<file path="config.mk">
export PLATFORM = ihp-sg13g2
export DESIGN_NAME = pipelined_barrel_shifter
export DESIGN_NICKNAME = d
export VERILOG_FILES = /design/src/rtl/shifter_pkg.sv /design/src/rtl/shift_stage.sv /design/src/rtl/pipelined_barrel_shifter.sv
export SDC_FILE = /design/constraint.sdc
export NUM_CORES = 1
export LEC_CHECK = 0
export ABC_AREA = 1
export BUFFER_PORTS_ARGS = -buffer_cell sg13g2_buf_2
export CAP_MARGIN = 20
export CORE_UTILIZATION = 30
export DETAILED_ROUTE_END_ITERATION = 8
export GPL_ROUTABILITY_DRIVEN = 0
export SYNTH_ARGS = -nofsm -noshare
export SYNTH_HDL_FRONTEND = slang
export SYNTH_HIERARCHICAL = 1
export SYNTH_SLANG_ARGS = --single-unit
export TNS_END_PERCENT = 30
</file>
<file path="constraint.sdc">
create_clock -name clk -period 1.3 [get_ports clk]
set_input_delay 0.13 -clock clk [delete_from_list [all_inputs] [get_ports clk]]
set_output_delay 0.13 -clock clk [all_outputs]
set_load 0.02 [all_outputs]
</file>
<file path="src/rtl/shifter_pkg.sv">
// Shared mode encoding and stage-count helper for the pipelined barrel shifter.
package shifter_pkg;

  typedef enum logic [1:0] {
    SH_LSR = 2'b00,
    SH_ASR = 2'b01,
    SH_LSL = 2'b10,
    SH_ROR = 2'b11
  } shift_mode_e;

  // Register stages needed when each stage absorbs `stride` power-of-two layers.
  function automatic int calc_stages(input int width, input int stride);
    int layers;
    layers = $clog2(width);
    return (layers + stride - 1) / stride;
  endfunction

endpackage

</file>
<file path="src/rtl/shift_stage.sv">
// One combinational shift layer of fixed distance DIST; zero latency, no flow control.
// Sticky accumulation of right-shifted-out bits only exists when STICKY_EN is defined.
module shift_stage
  import shifter_pkg::*;
#(
  parameter int WIDTH = 8,
  parameter int DIST  = 1
) (
  input  logic [WIDTH-1:0] data,
  input  shift_mode_e      mode,
  input  logic             sel,
  input  logic             sticky_in,
  output logic [WIDTH-1:0] data_out,
  output logic             sticky_out
);

  always_comb begin
    data_out = data;
    if (sel) begin
      case (mode)
        SH_LSR:  data_out = data >> DIST;
        SH_ASR:  data_out = WIDTH'($signed(data) >>> DIST);
        SH_LSL:  data_out = data << DIST;
        default: data_out = (data >> DIST) | (data << (WIDTH - DIST));
      endcase
    end
  end

`ifdef STICKY_EN
  logic lost;

  // Only right shifts discard precision below bit 0.
  assign lost       = sel && ((mode == SH_LSR) || (mode == SH_ASR)) && (|data[DIST-1:0]);
  assign sticky_out = sticky_in | lost;
`else
  assign sticky_out = sticky_in;
`endif

endmodule

</file>
<file path="src/rtl/pipelined_barrel_shifter.sv">
// Multi-mode barrel shifter, latency STAGES cycles, one beat/cycle; whole pipe stalls when
// out_valid & ~out_ready (in_ready = out_ready | ~out_valid). Optional sticky output: STICKY_EN.
module pipelined_barrel_shifter
  import shifter_pkg::*;
#(
  parameter int WIDTH       = 8,
  parameter int PIPE_STRIDE = 1,
  parameter int TAG_W       = 4
) (
  input  logic                     clk,
  input  logic                     rst,
  input  logic                     in_valid,
  output logic                     in_ready,
  input  logic [WIDTH-1:0]         in_data,
  input  logic [$clog2(WIDTH)-1:0] in_amt,
  input  logic [1:0]               in_mode,
  input  logic [TAG_W-1:0]         in_tag,
  output logic                     out_valid,
  input  logic                     out_ready,
  output logic [WIDTH-1:0]         out_data,
  output logic [TAG_W-1:0]         out_tag,
  output logic                     out_sticky
);

  localparam int LAYERS = $clog2(WIDTH);
  localparam int STAGES = calc_stages(WIDTH, PIPE_STRIDE);

  logic [STAGES-1:0] vld_q;
  logic [WIDTH-1:0]  dat_q  [STAGES];
  logic [LAYERS-1:0] amt_q  [STAGES];
  shift_mode_e       mode_q [STAGES];
  logic [TAG_W-1:0]  tag_q  [STAGES];

  logic [STAGES-1:0] src_vld;
  logic [WIDTH-1:0]  src_dat  [STAGES];
  logic [LAYERS-1:0] src_amt  [STAGES];
  shift_mode_e       src_mode [STAGES];
  logic [TAG_W-1:0]  src_tag  [STAGES];
  logic [STAGES-1:0] src_sticky;
  logic [WIDTH-1:0]  stage_dat [STAGES];

  logic [WIDTH-1:0]  lay_dat [LAYERS];
  logic [LAYERS-1:0] lay_sticky;
  logic [STAGES-1:0] pipe_unused;
  logic              advance;

`ifdef STICKY_EN
  logic [STAGES-1:0] sticky_q;
  logic [STAGES-1:0] stage_sticky;
`else
  logic              sticky_unused;
`endif

  assign advance  = out_ready | ~out_valid;
  assign in_ready = advance;

  for (genvar s = 0; s < STAGES; s++) begin : g_stage
    localparam int LAST = ((s + 1) * PIPE_STRIDE < LAYERS) ? (s + 1) * PIPE_STRIDE - 1 : LAYERS - 1;

    if (s == 0) begin : g_head
      assign src_vld[s]  = in_valid;
      assign src_dat[s]  = in_data;
      assign src_amt[s]  = in_amt;
      assign src_mode[s] = shift_mode_e'(in_mode);
      assign src_tag[s]  = in_tag;
    end else begin : g_body
      assign src_vld[s]  = vld_q[s-1];
      assign src_dat[s]  = dat_q[s-1];
      assign src_amt[s]  = amt_q[s-1];
      assign src_mode[s] = mode_q[s-1];
      assign src_tag[s]  = tag_q[s-1];
    end

    assign stage_dat[s] = lay_dat[LAST];
    // The last stage's control fields and already-consumed amt bits have no reader.
    assign pipe_unused[s] = ^{amt_q[s], mode_q[s]};

`ifdef STICKY_EN
    if (s == 0) begin : g_sticky_head
      assign src_sticky[s] = 1'b0;
    end else begin : g_sticky_body
      assign src_sticky[s] = sticky_q[s-1];
    end
    assign stage_sticky[s] = lay_sticky[LAST];
`endif
  end

`ifndef STICKY_EN
  assign src_sticky    = '0;
  assign sticky_unused = |lay_sticky;
`endif

  // Layers run MSB-first: layer j applies distance 2^(LAYERS-1-j).
  for (genvar j = 0; j < LAYERS; j++) begin : g_layer
    localparam int S = j / PIPE_STRIDE;
    localparam int K = LAYERS - 1 - j;

    logic [WIDTH-1:0] d_in;
    logic             st_in;

    if (j % PIPE_STRIDE == 0) begin : g_first
      assign d_in  = src_dat[S];
      assign st_in = src_sticky[S];
    end else begin : g_chain
      assign d_in  = lay_dat[j-1];
      assign st_in = lay_sticky[j-1];
    end

    shift_stage #(
      .WIDTH (WIDTH),
      .DIST  (1 << K)
    ) u_shift (
      .data       (d_in),
      .mode       (src_mode[S]),
      .sel        (src_amt[S][K]),
      .sticky_in  (st_in),
      .data_out   (lay_dat[j]),
      .sticky_out (lay_sticky[j])
    );
  end

  always_ff @(posedge clk) begin
    if (rst) begin
      vld_q <= '0;
      for (int s = 0; s < STAGES; s++) begin
        dat_q[s]  <= '0;
        amt_q[s]  <= '0;
        mode_q[s] <= SH_LSR;
        tag_q[s]  <= '0;
      end
    end else if (advance) begin
      vld_q <= src_vld;
      for (int s = 0; s < STAGES; s++) begin
        dat_q[s]  <= stage_dat[s];
        amt_q[s]  <= src_amt[s];
        mode_q[s] <= src_mode[s];
        tag_q[s]  <= src_tag[s];
      end
    end
  end

`ifdef STICKY_EN
  always_ff @(posedge clk) begin
    if (rst) begin
      sticky_q <= '0;
    end else if (advance) begin
      sticky_q <= stage_sticky;
    end
  end

  assign out_sticky = sticky_q[STAGES-1];
`else
  assign out_sticky = 1'b0;
`endif

  assign out_valid = vld_q[STAGES-1];
  assign out_data  = dat_q[STAGES-1];
  assign out_tag   = tag_q[STAGES-1];

endmodule

</file>
## Word-level counts from Yosys, hierarchy flattened

Memories as Yosys holds them, arrays and structs flattened.
Cells that the tools add are included.

| word-level totals | value |
|---|---|
| flip-flop bits (word level) | 3 |
| latch bits | 0 |
| bits in writable memories | 51 |
| memory bits (read-only) | 0 |
| output and inout bits | 15 |
| memories | 4 |

Memory list:

| name | depth | bits a word | rd ports | clocked after Yosys merged registers in | wr ports | line | source |
|---|---|---|---|---|---|---|---|
| dat_q | 3 | 8 | 3 | 0 | 3 | pipelined_barrel_shifter.sv:29 | `logic [WIDTH-1:0] dat_q [STAGES];` |
| tag_q | 3 | 4 | 3 | 0 | 3 | pipelined_barrel_shifter.sv:32 | `logic [TAG_W-1:0] tag_q [STAGES];` |
| amt_q | 3 | 3 | 2 | 0 | 3 | pipelined_barrel_shifter.sv:30 | `logic [LAYERS-1:0] amt_q [STAGES];` |
| mode_q | 3 | 2 | 2 | 0 | 3 | pipelined_barrel_shifter.sv:31 | `shift_mode_e mode_q [STAGES];` |

| operators by class | value |
|---|---|
| $add $sub $neg | 0 |
| multipliers | 0 |
| div/mod/pow operators | 0 |
| order comparisons | 0 |
| equality and inequality tests | 6 |
| shifts and indexed selects | 0 |
| multiplexer cells | 23 |
| bitwise operators | 17 |
| reductions and logical operators | 3 |

Operator list:

| cell | number |
|---|---|
| case mux 8 bit (3 select lines) | 3 |
| two-way mux 8 bit | 6 |
| bitwise OR 1 bit | 13 |
| two-way mux 4 bit | 3 |
| two-way mux 3 bit | 3 |
| bitwise OR 4 x 8 -> 8 bit | 1 |
| bitwise OR 6 x 8 -> 8 bit | 1 |
| bitwise OR 7 x 8 -> 8 bit | 1 |
| == test 2 x 1 -> 1 bit, second input constant | 3 |
| == test 2 bit, second input constant | 3 |
| zero test 2 bit | 3 |
| two-way mux 2 bit | 3 |
| two-way mux 1 bit | 5 |
| NOT 1 bit | 1 |

## Longest topological paths before layout

Gate-level depths: netlist (run 1).

| depth | value |
|---|---|
| depth after elaboration | 6 |
| depth in mapped cells | 8 |
| depth with buffers taken out | 8 |

## Modules after synthesis

The synthesis (run 1) kept the hierarchy.

By module, submodules not included:

| module | instances | cells an instance | area an instance (um^2) |
|---|---|---|---|
| pipelined_barrel_shifter | 1 | 218 | 4000.8 |
| shift_stage (g_layer[2].u_shift) | 1 | 51 | 442.7 |
| shift_stage (g_layer[1].u_shift) | 1 | 49 | 431.8 |
| shift_stage (g_layer[0].u_shift) | 1 | 39 | 388.3 |

## Worst setup path before layout (run 1)

Ideal clock, no wire load.

| path | value |
|---|---|
| kind | register -> register |
| start point | memory mode_q[0][1] (netlist name) |
| end point | memory dat_q[1][5], in the netlist dat_q[0][13] |
| arrival time | 0.632 ns |
| data required time | 1.181 ns |
| setup slack | 0.548 ns |
| stages on the path, launching flop included | 8 |
| clock period less this slack | 0.752 ns |
| path through | dfrbpq_1 -> buf_8 -> nand2_2 -> or2_1 -> nand2_1 -> nand2_1 -> nand3_1 -> nand2_1 |

RTL lines:

| element | line |
|---|---|
| start, declared | pipelined_barrel_shifter.sv:31 |
| end, declared | pipelined_barrel_shifter.sv:29 |

## Worst setup path in the final report (run 1)

| path | value |
|---|---|
| start point | register vld_q[2] |
| end point | output port in_ready |

| between the ends | value |
|---|---|
| longest elaborated chain between the ends | 2 |

RTL lines:

| element | line | source |
|---|---|---|
| start, declared | pipelined_barrel_shifter.sv:28 | `logic [STAGES-1:0] vld_q;` |
| start signal, assigned | pipelined_barrel_shifter.sv:132 | `vld_q <= src_vld;` |
| NOT 1 bit | pipelined_barrel_shifter.sv:54 | `assign advance = out_ready \| ~out_valid;` |
| bitwise OR 1 bit | pipelined_barrel_shifter.sv:54 |  |
| end, declared | pipelined_barrel_shifter.sv:13 | `output logic in_ready,` |

Every way passes these cells.

==> impl_metrics.toml, run 1 <==
[sta]
fmax_mhz = 910
fin_tns_setup_ns = 0
fin_worst_skew_ns = 0.00511
final.min_clock_period_ns = 1.10
drv_fanout = 0
relSlewSlack_pct = 90.3
fin_crit_sh_pct = 84.6
drv_slew = 0
rsz0062_at_grt = "no"
worst_pin_slew_ns = 0.243
setup_violations = 0
finalHoldViolations = 0
hold-worst-slack_ns = 0.0345

[worst_setup_path]
path_max_fanout = 8
cp.arrival_ns = 0.97
required_ns = 1.17
critPathKind = "reg2out"
startpoint_type = "flop"
endpoint_kind = "primary output"
reg2reg_depth = 9

[die]
dieArea_sq_um = 28000
dieHeight_um = 167
core_sq_um = 16900
rows = 34
initial_utilization_pct = 31.0
fp.dieW_um = 167
io_pins = 36
tap_cells = 0

[global_route]
antenna_found_initial = 0
grt_pass1_wl_mm = 13.9
grt-ovfl-total = 0
track_usage_pct = 4.24
grt_max_degree = 9
grt_pass1_vias = 2427

[placement]
io_buffer_count = 34
place_area_sq_um = 5480
hpwl_mm = 6.54

[cts]
cts.sinks = 46
hold_buffers = 0
clockBufferDepth = 2
clk_pin_slew_ns = 0.04
cts_setup_buffers = 0
cts_root_buf = "buf_4"
ctsResizeCount = 0
cts_tree = "built"
cts_buffers = 9
clk_latency_ns = 0.23
htreeDepth = 3

[synth]
yosysWarnings = 8
synthCells = 354
syn_area_sq_um = 5240
avgSynthCellArea_sq_um = 14.8

[layout]
drive_gt1_share_pct = 14.5
diodes = 0
design_area_sq_um = 5630
area_growth_pct = 7.34
n_fill_cell = 1158
final_nets = 468

[pwr]
power.share.combinational_pct = 8.9
p_per_area_nw_per_um2 = 508
p_clk_share_pct = 19.8
p_int_mw = 2.36
power_frac_seq_pct = 71.2
ir_worst_vdd_v = 0.0114
p_leak_nw = 717
p_sw_mw = 0.499
switching_share_pct = 17.5

[detailed_routing]
wl_metal2_mm = 4.36
vias = 2349
wl_per_cell_um = 18.4
ant_nets = 0
wl_metal3_mm = 3.71
wl_metal4_um = 135
dr.pass1.iters = 4
wirelength_mm = 8.21
first_iter_violations = 90
route.detailed.drc = 0
routed_via_density = 5.26

[min_path]
hold_path.class = "in2reg"
hold_depth = 2

[job]
drv_cap = 0

[outcome]
outcome = "completed"
[metrics by stage]
step                total power, mW  cells  worst slack (ns)  utilization, %
floorplan                      2.28    399             0.548               -
global placement               2.31    436             0.362            32.4
detailed placement             2.31    436             0.351            32.4
CTS                            2.88    447             0.170            33.3
global route                   2.98    447            0.0898            33.3
finish                         2.86    447             0.201            33.3
[cell usage in the layout (no fill, tap or decap)]
cell type / count
nand3_1: 114
nand2_1: 109
dfrbpq_1: 46
tiehi: 46
buf_2: 36
buf_1: 32
inv_1: 11
buf_4: 9
nand2_2: 7
nor2_1: 6
nor2b_1: 6
nand2b_2: 4
nand2b_1: 4
a21oi_1: 3
inv_8: 3
o21ai_1: 3
inv_2: 2
nor2_2: 2
inv_4: 1
tielo: 1
or2_1: 1
buf_8: 1
[critical path, stage by stage (launching register included)]
cell,delay (ns)
dfrbpq_1,0.21
nand2_2,0.14
buf_8,0.12
buf_1,0.14
buf_2,0.13
[cell type report]
class                      instances  area [sq um]  share of cell area (%)
clock buffer                       9           131                    2.32
clock inverter                     2          10.9                   0.193
inverter                          15           129                    2.29
multi-input combinational        259          2180                    38.7
sequential                        46          2250                    40.1
tie                               47           341                    6.06
timing repair buffer              69           582                    10.4
[worst paths after layout]
check                             startpoint                    endpoint  slack, ns
setup / recovery       vld_q[2]$_SDFFE_PP0P_                    in_ready       0.20
setup reg to reg  mode_q[0][2]$_SDFFCE_PN0P_  dat_q[0][18]$_SDFFCE_PN0P_       0.34
hold / removal                           rst       vld_q[2]$_SDFFE_PP0P_       0.03
hold reg to reg    tag_q[0][0]$_SDFFCE_PN0P_   tag_q[0][0]$_SDFFCE_PN0P_       0.29
[power groups by stage]
stage	clock network (mW)	registers [mW]	logic, mW
global route	0.650	2.04	0.290
floorplan	0	2.05	0.227
detailed placement	0	2.06	0.253
global placement	0	2.06	0.248
CTS	0.593	2.04	0.254
finish	0.567	2.04	0.255
[state kept, by name, summed over array words and instances, names as in the netlist]
name    cells
mode_q      4
tag_q      12
amt_q       3
vld_q       3
dat_q      24
[layer usage]
layer,vias up,part of all wire [%],GRT usage [%]
Metal2,990,53,10.4
Metal1,1332,-,-
Metal3,27,45,6.97
Metal4,0,1.6,0
Metal5,-,0,0
No activity file was read; power rests on OpenSTA's default activity.
==> inputs of run 2 (changes only) <==
- clock period: 1.3 -> 1.13 ns (I/O delays scaled with it)
==> run 2 against run 1 <==
Effect of this change:
- power is 15% higher
- setup slack worse by 0.060 ns
- critical path depth rose by 3
- clock-buffer cell count did not move
- first-iteration DRC count down 27%
- non-clock buffer count increased by 2
- design area grew 0.58%
- register-to-register slack got worse by 0.12 ns
- critical path type is now in2reg
- critical endpoint is now tag_q[0][1]$_SDFFCE_PN0P_
- largest cell class unchanged
- highest routed layer unchanged
==> impl_metrics.toml, run 2 (synthesis results as in run 1) <==
[outcome]
outcome = "completed"

[sta]
setup_violations = 0
drv_slew = 0
rsz0062_at_grt = "no"
fin_ws_ns = 0.141
fmax_mhz = 1010
drv_fanout = 0
fin_tns_setup_ns = 0
worst_pin_slew_ns = 0.195
final.min_clock_period_ns = 0.989
fin_crit_sh_pct = 87.5
fin_worst_skew_ns = 0.00249
finalHoldViolations = 0
relSlewSlack_pct = 92.2

[cts]
clk_pin_slew_ns = 0.05
htreeDepth = 3
clockBufferDepth = 2
cts_root_buf = "buf_4"
cts_buffers = 9
cts.sinks = 46
clk_latency_ns = 0.23
ctsResizeCount = 0
cts_tree = "built"

[worst_setup_path]
startpoint_type = "input port"
required_ns = 1.24
path_max_fanout = 8
endpoint_kind = "flop"
critPathKind = "in2reg"
cp.arrival_ns = 1.10

[die]
io_pins = 36
core_sq_um = 16900
tap_cells = 0
initial_utilization_pct = 31.0
dieArea_sq_um = 28000
rows = 34
dieHeight_um = 167
fp.dieW_um = 167

[layout]
reg_top3 = "dat_q (24), tag_q (12), mode_q (4)"
regMostFlops = "dat_q"
largest_reg_flops = 24
register_area_sq_um = 2250
n_fill_cell = 1158
layout_commonest_cell = "nand3_1"
design_area_sq_um = 5660
area_growth_pct = 7.96
diodes = 0
final_nets = 470
drive_gt1_share_pct = 15.6
fin_cells = 449
multi_input_area_sq_um = 2180
final_cell_mix = "114 x nand3_1, 109 x nand2_1, 46 x dfrbpq_1, 46 x tiehi, 41 x buf_2"

[detailed_routing]
wirelength_mm = 7.96
wl_per_cell_um = 17.7
vias = 2315
first_iter_violations = 66
route.detailed.drc = 0
ant_nets = 0
routed_via_density = 5.16
dr.pass1.iters = 4

[global_route]
grt-ovfl-total = 0
antenna_found_initial = 0
track_usage_pct = 4.07
grt_max_degree = 9
grt_pass1_wl_mm = 13.3
grt_pass1_vias = 2439

[pwr]
p_leak_nw = 715
p_per_area_nw_per_um2 = 581
total_power_mw = 3.29
ir_worst_vdd_v = 0.00833

[placement]
pre_cts_slack_ns = 0.203
hpwl_mm = 6.35
place_area_sq_um = 5500
io_buffer_count = 34
numPlacedInstances = 437

[job]
drv_cap = 0

[min_path]
hold_path.class = "in2reg"
-- run 2: worst paths after layout --
kind	start	end	slack [ns]	depth (start not counted)
worst max-delay path	rst	tag_q[0][1]$_SDFFCE_PN0P_	0.14	7
worst min-delay path	in_tag[0]	tag_q[0][0]$_SDFFCE_PN0P_	0.05	3
worst max register to register	vld_q[2]$_SDFFE_PP0P_	dat_q[0][1]$_SDFFCE_PN0P_	0.22	6
worst min register to register	dat_q[0][21]$_SDFFCE_PN0P_	dat_q[0][21]$_SDFFCE_PN0P_	0.30	2
-- run 2: critical path, cell delays in order --
cell	delay, ns
dlygate4sd3_1	0.36
buf_2	0.09
inv_4	0.05
buf_1	0.15
buf_1	0.18
nand3_1	0.11
nand2_1	0.05
-- run 2: layer usage --
metal   global-route usage, %  up-vias  wire length (um)
Metal4                      0        0                80
Metal5                      0        -                 0
Metal3                   7.03       15              3680
Metal2                   9.50      965              4190
Metal1                      -     1335                 -
-- run 2: area by class of cell --
type,count,share of cell area (%)
Inverter,15,2.28
Multi-Input combinational cell,259,38.5
Sequential cell,46,39.8
Clock inverter,2,0.192
Timing Repair Buffer,71,10.9
Tie cell,47,6.03
Clock buffer,9,2.31
-- run 2: timing repair --
action                                  4_1_cts  5_1_grt
hold buffers                                  0        1
hold endpoints to repair                      0        1
setup buffers                                 0        0
endpoints found under the setup margin        0        0
-- run 2: metrics by stage --
step | utilization [%] | hold WS (ns)
2_1_floorplan | - | 0.166
3_3_place_gp | 32.5 | 0.260
3_5_place_dp | 32.5 | 0.262
4_1_cts | 33.4 | 0.00692
5_1_grt | 33.5 | 0.0329
6_report | 33.5 | 0.0523
-- run 2: report_power, final --
| group | internal, mW | switching, mW | total, mW |
|---|---|---|---|
| combinational | 0.123 | 0.171 | 0.294 |
| clock | 0.298 | 0.353 | 0.652 |
| sequential | 2.30 | 0.0473 | 2.34 |
==> inputs of run 3 (changes only) <==
- CAP_MARGIN: 20 -> 30
- SYNTH_HIERARCHICAL: 1 -> default
- clock period: 1.13 -> 0.9 ns (I/O delays scaled with it)
==> run 3 against run 2 <==
Effect of this change:
- synthesized cell count fell by 11%
- critical endpoint is now dat_q[0][0]$_SDFFCE_PN0P_
- routed wire length fell by 2.4%
- highest routed layer unchanged
- clock power grew 39%
- non-clock buffer count fell by 9
- critical path depth is 1 lower
- critical path type is now reg2reg
==> impl_metrics.toml, run 3 <==
[outcome]
outcome = "completed"

[detailed_routing]
routed_via_density = 4.97
wl_metal3_mm = 3.15
route.detailed.drc = 0
wl_metal2_mm = 4.35
first_iter_violations = 130
dr.pass1.iters = 4
vias = 2078
wl_per_cell_um = 18.6
ant_nets = 0
wirelength_mm = 7.77
top_layer_used = "Metal4"
wl_metal4_um = 270

[cts]
htreeDepth = 3
clk_pin_slew_ns = 0.05
cts_tree = "built"
cts.sinks = 46
cts_root_buf = "buf_4"
cts_buffers = 9
clk_latency_ns = 0.23
clockBufferDepth = 2

[sta]
fin_worst_skew_ns = 0.00815
finalHoldViolations = 0
fin_ws_ns = 0.0761
relSlewSlack_pct = 92.9
rsz0062_at_grt = "yes"
drv_slew = 0
final.min_clock_period_ns = 0.824
setup_violations = 0
drv_fanout = 0
fmax_mhz = 1210
fin_crit_sh_pct = 91.5
worst_pin_slew_ns = 0.178

[synth]
synth.top_cell.area_share_pct = 51.4
synth_top_flop_cell = "dfrbpq_1"
syn_area_sq_um = 4390
synth_top_cells_by_area = "dfrbpq_1 51%, nand2_1 22%, o21ai_1 8.1%, inv_1 4.0%, nand3_1 3.3%"
yosys.area.top_type = "dfrbpq_1"
synth-seq-cells = 46
synth-seq-area-share_pct = 51.4
synth_most_common_cell = "nand2_1"
yosys-top-cells-count = "136 x nand2_1, 46 x dfrbpq_1, 39 x o21ai_1, 32 x inv_1, 16 x nand3_1"
avgSynthCellArea_sq_um = 13.9
synthCells = 316
ys_types = 18
yosysWarnings = 1

[layout]
final_cell_mix = "136 x nand2_1, 46 x tiehi, 45 x dfrbpq_1, 40 x buf_2, 39 x o21ai_1"
area_growth_pct = 20.5
regMostFlops = "dat_q"
drive_gt1_share_pct = 15.1
largest_reg_flops = 24
final_nets = 434
reg_top3 = "dat_q (24), tag_q (12), mode_q (4)"
final_util_pct = 37.4
diodes = 0
layout_commonest_cell = "nand2_1"

[worst_setup_path]
r2r_slack_ns = 0.08
cpMaxStageDelayCell = "dfrbpq_2"
cp_top_family = "buffers and inverters"
path_cells = "nand2b_2, nor2_2, buf_8, inv_4, buf_4, o21ai_1"
required_ns = 1.01
crit_buf_inv = 3
startpoint_type = "flop"
critPathKind = "reg2reg"
path_max_fanout = 8
endpoint_kind = "flop"
max_stage_delay_ns = 0.19
cp.arrival_ns = 0.93

[placement]
hpwl_mm = 6.05
io_buffer_count = 34
pre_cts_slack_ns = 0.0457

[pwr]
p_per_area_nw_per_um2 = 793
ir_worst_vdd_v = 0.0182
p_leak_nw = 563

[min_path]
hold_path.class = "in2reg"

[global_route]
grt_pass1_vias = 2103
grt-ovfl-total = 0
track_usage_pct = 4.56
antenna_found_initial = 0
grt_max_degree = 9
grt_pass1_wl_mm = 12.3

[die]
fp.dieW_um = 156
rows = 31
io_pins = 36
dieArea_sq_um = 24300
dieHeight_um = 156
initial_utilization_pct = 31.1
tap_cells = 0
core_sq_um = 14100

[job]
drv_cap = 0
[run 3: cell count changes in the layout (fill, tap and decap cells not counted), sizes merged, moves of 5 or more]
cell / delta
o21ai: +36
nor2: -5
nand2b: -7
buf: -5
nor2b: -6
nand2: +22
nand3: -98
a21oi: +11
inv: +18
[run 3: worst paths after layout]
path | from | to | cells past startpoint
worst min register to register | tag_q[0][6]$_SDFFCE_PN0P_ | tag_q[0][10]$_SDFFCE_PN0P_ | 2
worst max-delay path | vld_q[2]$_SDFFE_PP0P_ | dat_q[0][0]$_SDFFCE_PN0P_ | 6
worst max register to register | vld_q[2]$_SDFFE_PP0P_ | dat_q[0][0]$_SDFFCE_PN0P_ | 6
worst min-delay path | in_amt[1] | amt_q[0][1]$_SDFFCE_PN0P_ | 3
[run 3: kinds of logic (layout without fill, tap and decap cells)]
family	count (synthesis)	count (layout)	share of synthesized area (%)
flops	46	46	51.4
compound gates	54	54	11.2
buf+inv	54	111	9.35
other cells	2	47	0.331
simple gates	160	160	27.7
[run 3: per-layer routing]
layer | vias up | global-route usage [%]
Metal2 | 868 | 12.4
Metal5 | - | 0
Metal3 | 41 | 6.49
Metal1 | 1169 | -
Metal4 | 0 | 0
[run 3: power by group]
| group | switching [mW] | internal [mW] | total [mW] |
|---|---|---|---|
| Sequential | 0.0529 | 2.89 | 2.94 |
| Clock | 0.470 | 0.437 | 0.907 |
| Combinational | 0.206 | 0.135 | 0.341 |
| Total | 0.728 | 3.46 | 4.19 |
[run 3: cell type report]
type                    count  area [sq um]
fillers                   952          8830
flip-flops and latches     46          2260
multi-input cells         214          1710
repair buffers             62           611
tie cells                  47           341
inverters                  33           187
clock buffers              14           167
clock inverters             2          10.9
[run 3: worst min-delay path: stages]
cell	delay (ns)
buf_2	0.06
nand2_1	0.04
o21ai_1	0.04
[run 3: what timing repair did]
action	CTS	global route
hold endpoints to repair	0	2
resized for setup	0	4
setup buffers	0	0
endpoints found under the setup margin	0	4
hold buffers	0	2
[run 3: per-stage QoR]
| step | hold slack (ns) | std cells | power [mW] | setup TNS, ns | area, sq um |
|---|---|---|---|---|---|
| after floorplan | 0.189 | 361 | 3.18 | 0 | 4720 |
| after global placement | 0.257 | 400 | 3.31 | 0 | 5070 |
| after detailed placement | 0.259 | 400 | 3.31 | 0 | 5070 |
| after CTS | 0.00263 | 416 | 4.22 | 0 | 5240 |
| after global routing | 0.000548 | 418 | 4.37 | -0.00350 | 5290 |
| final | 0.0148 | 418 | 4.19 | 0 | 5290 |
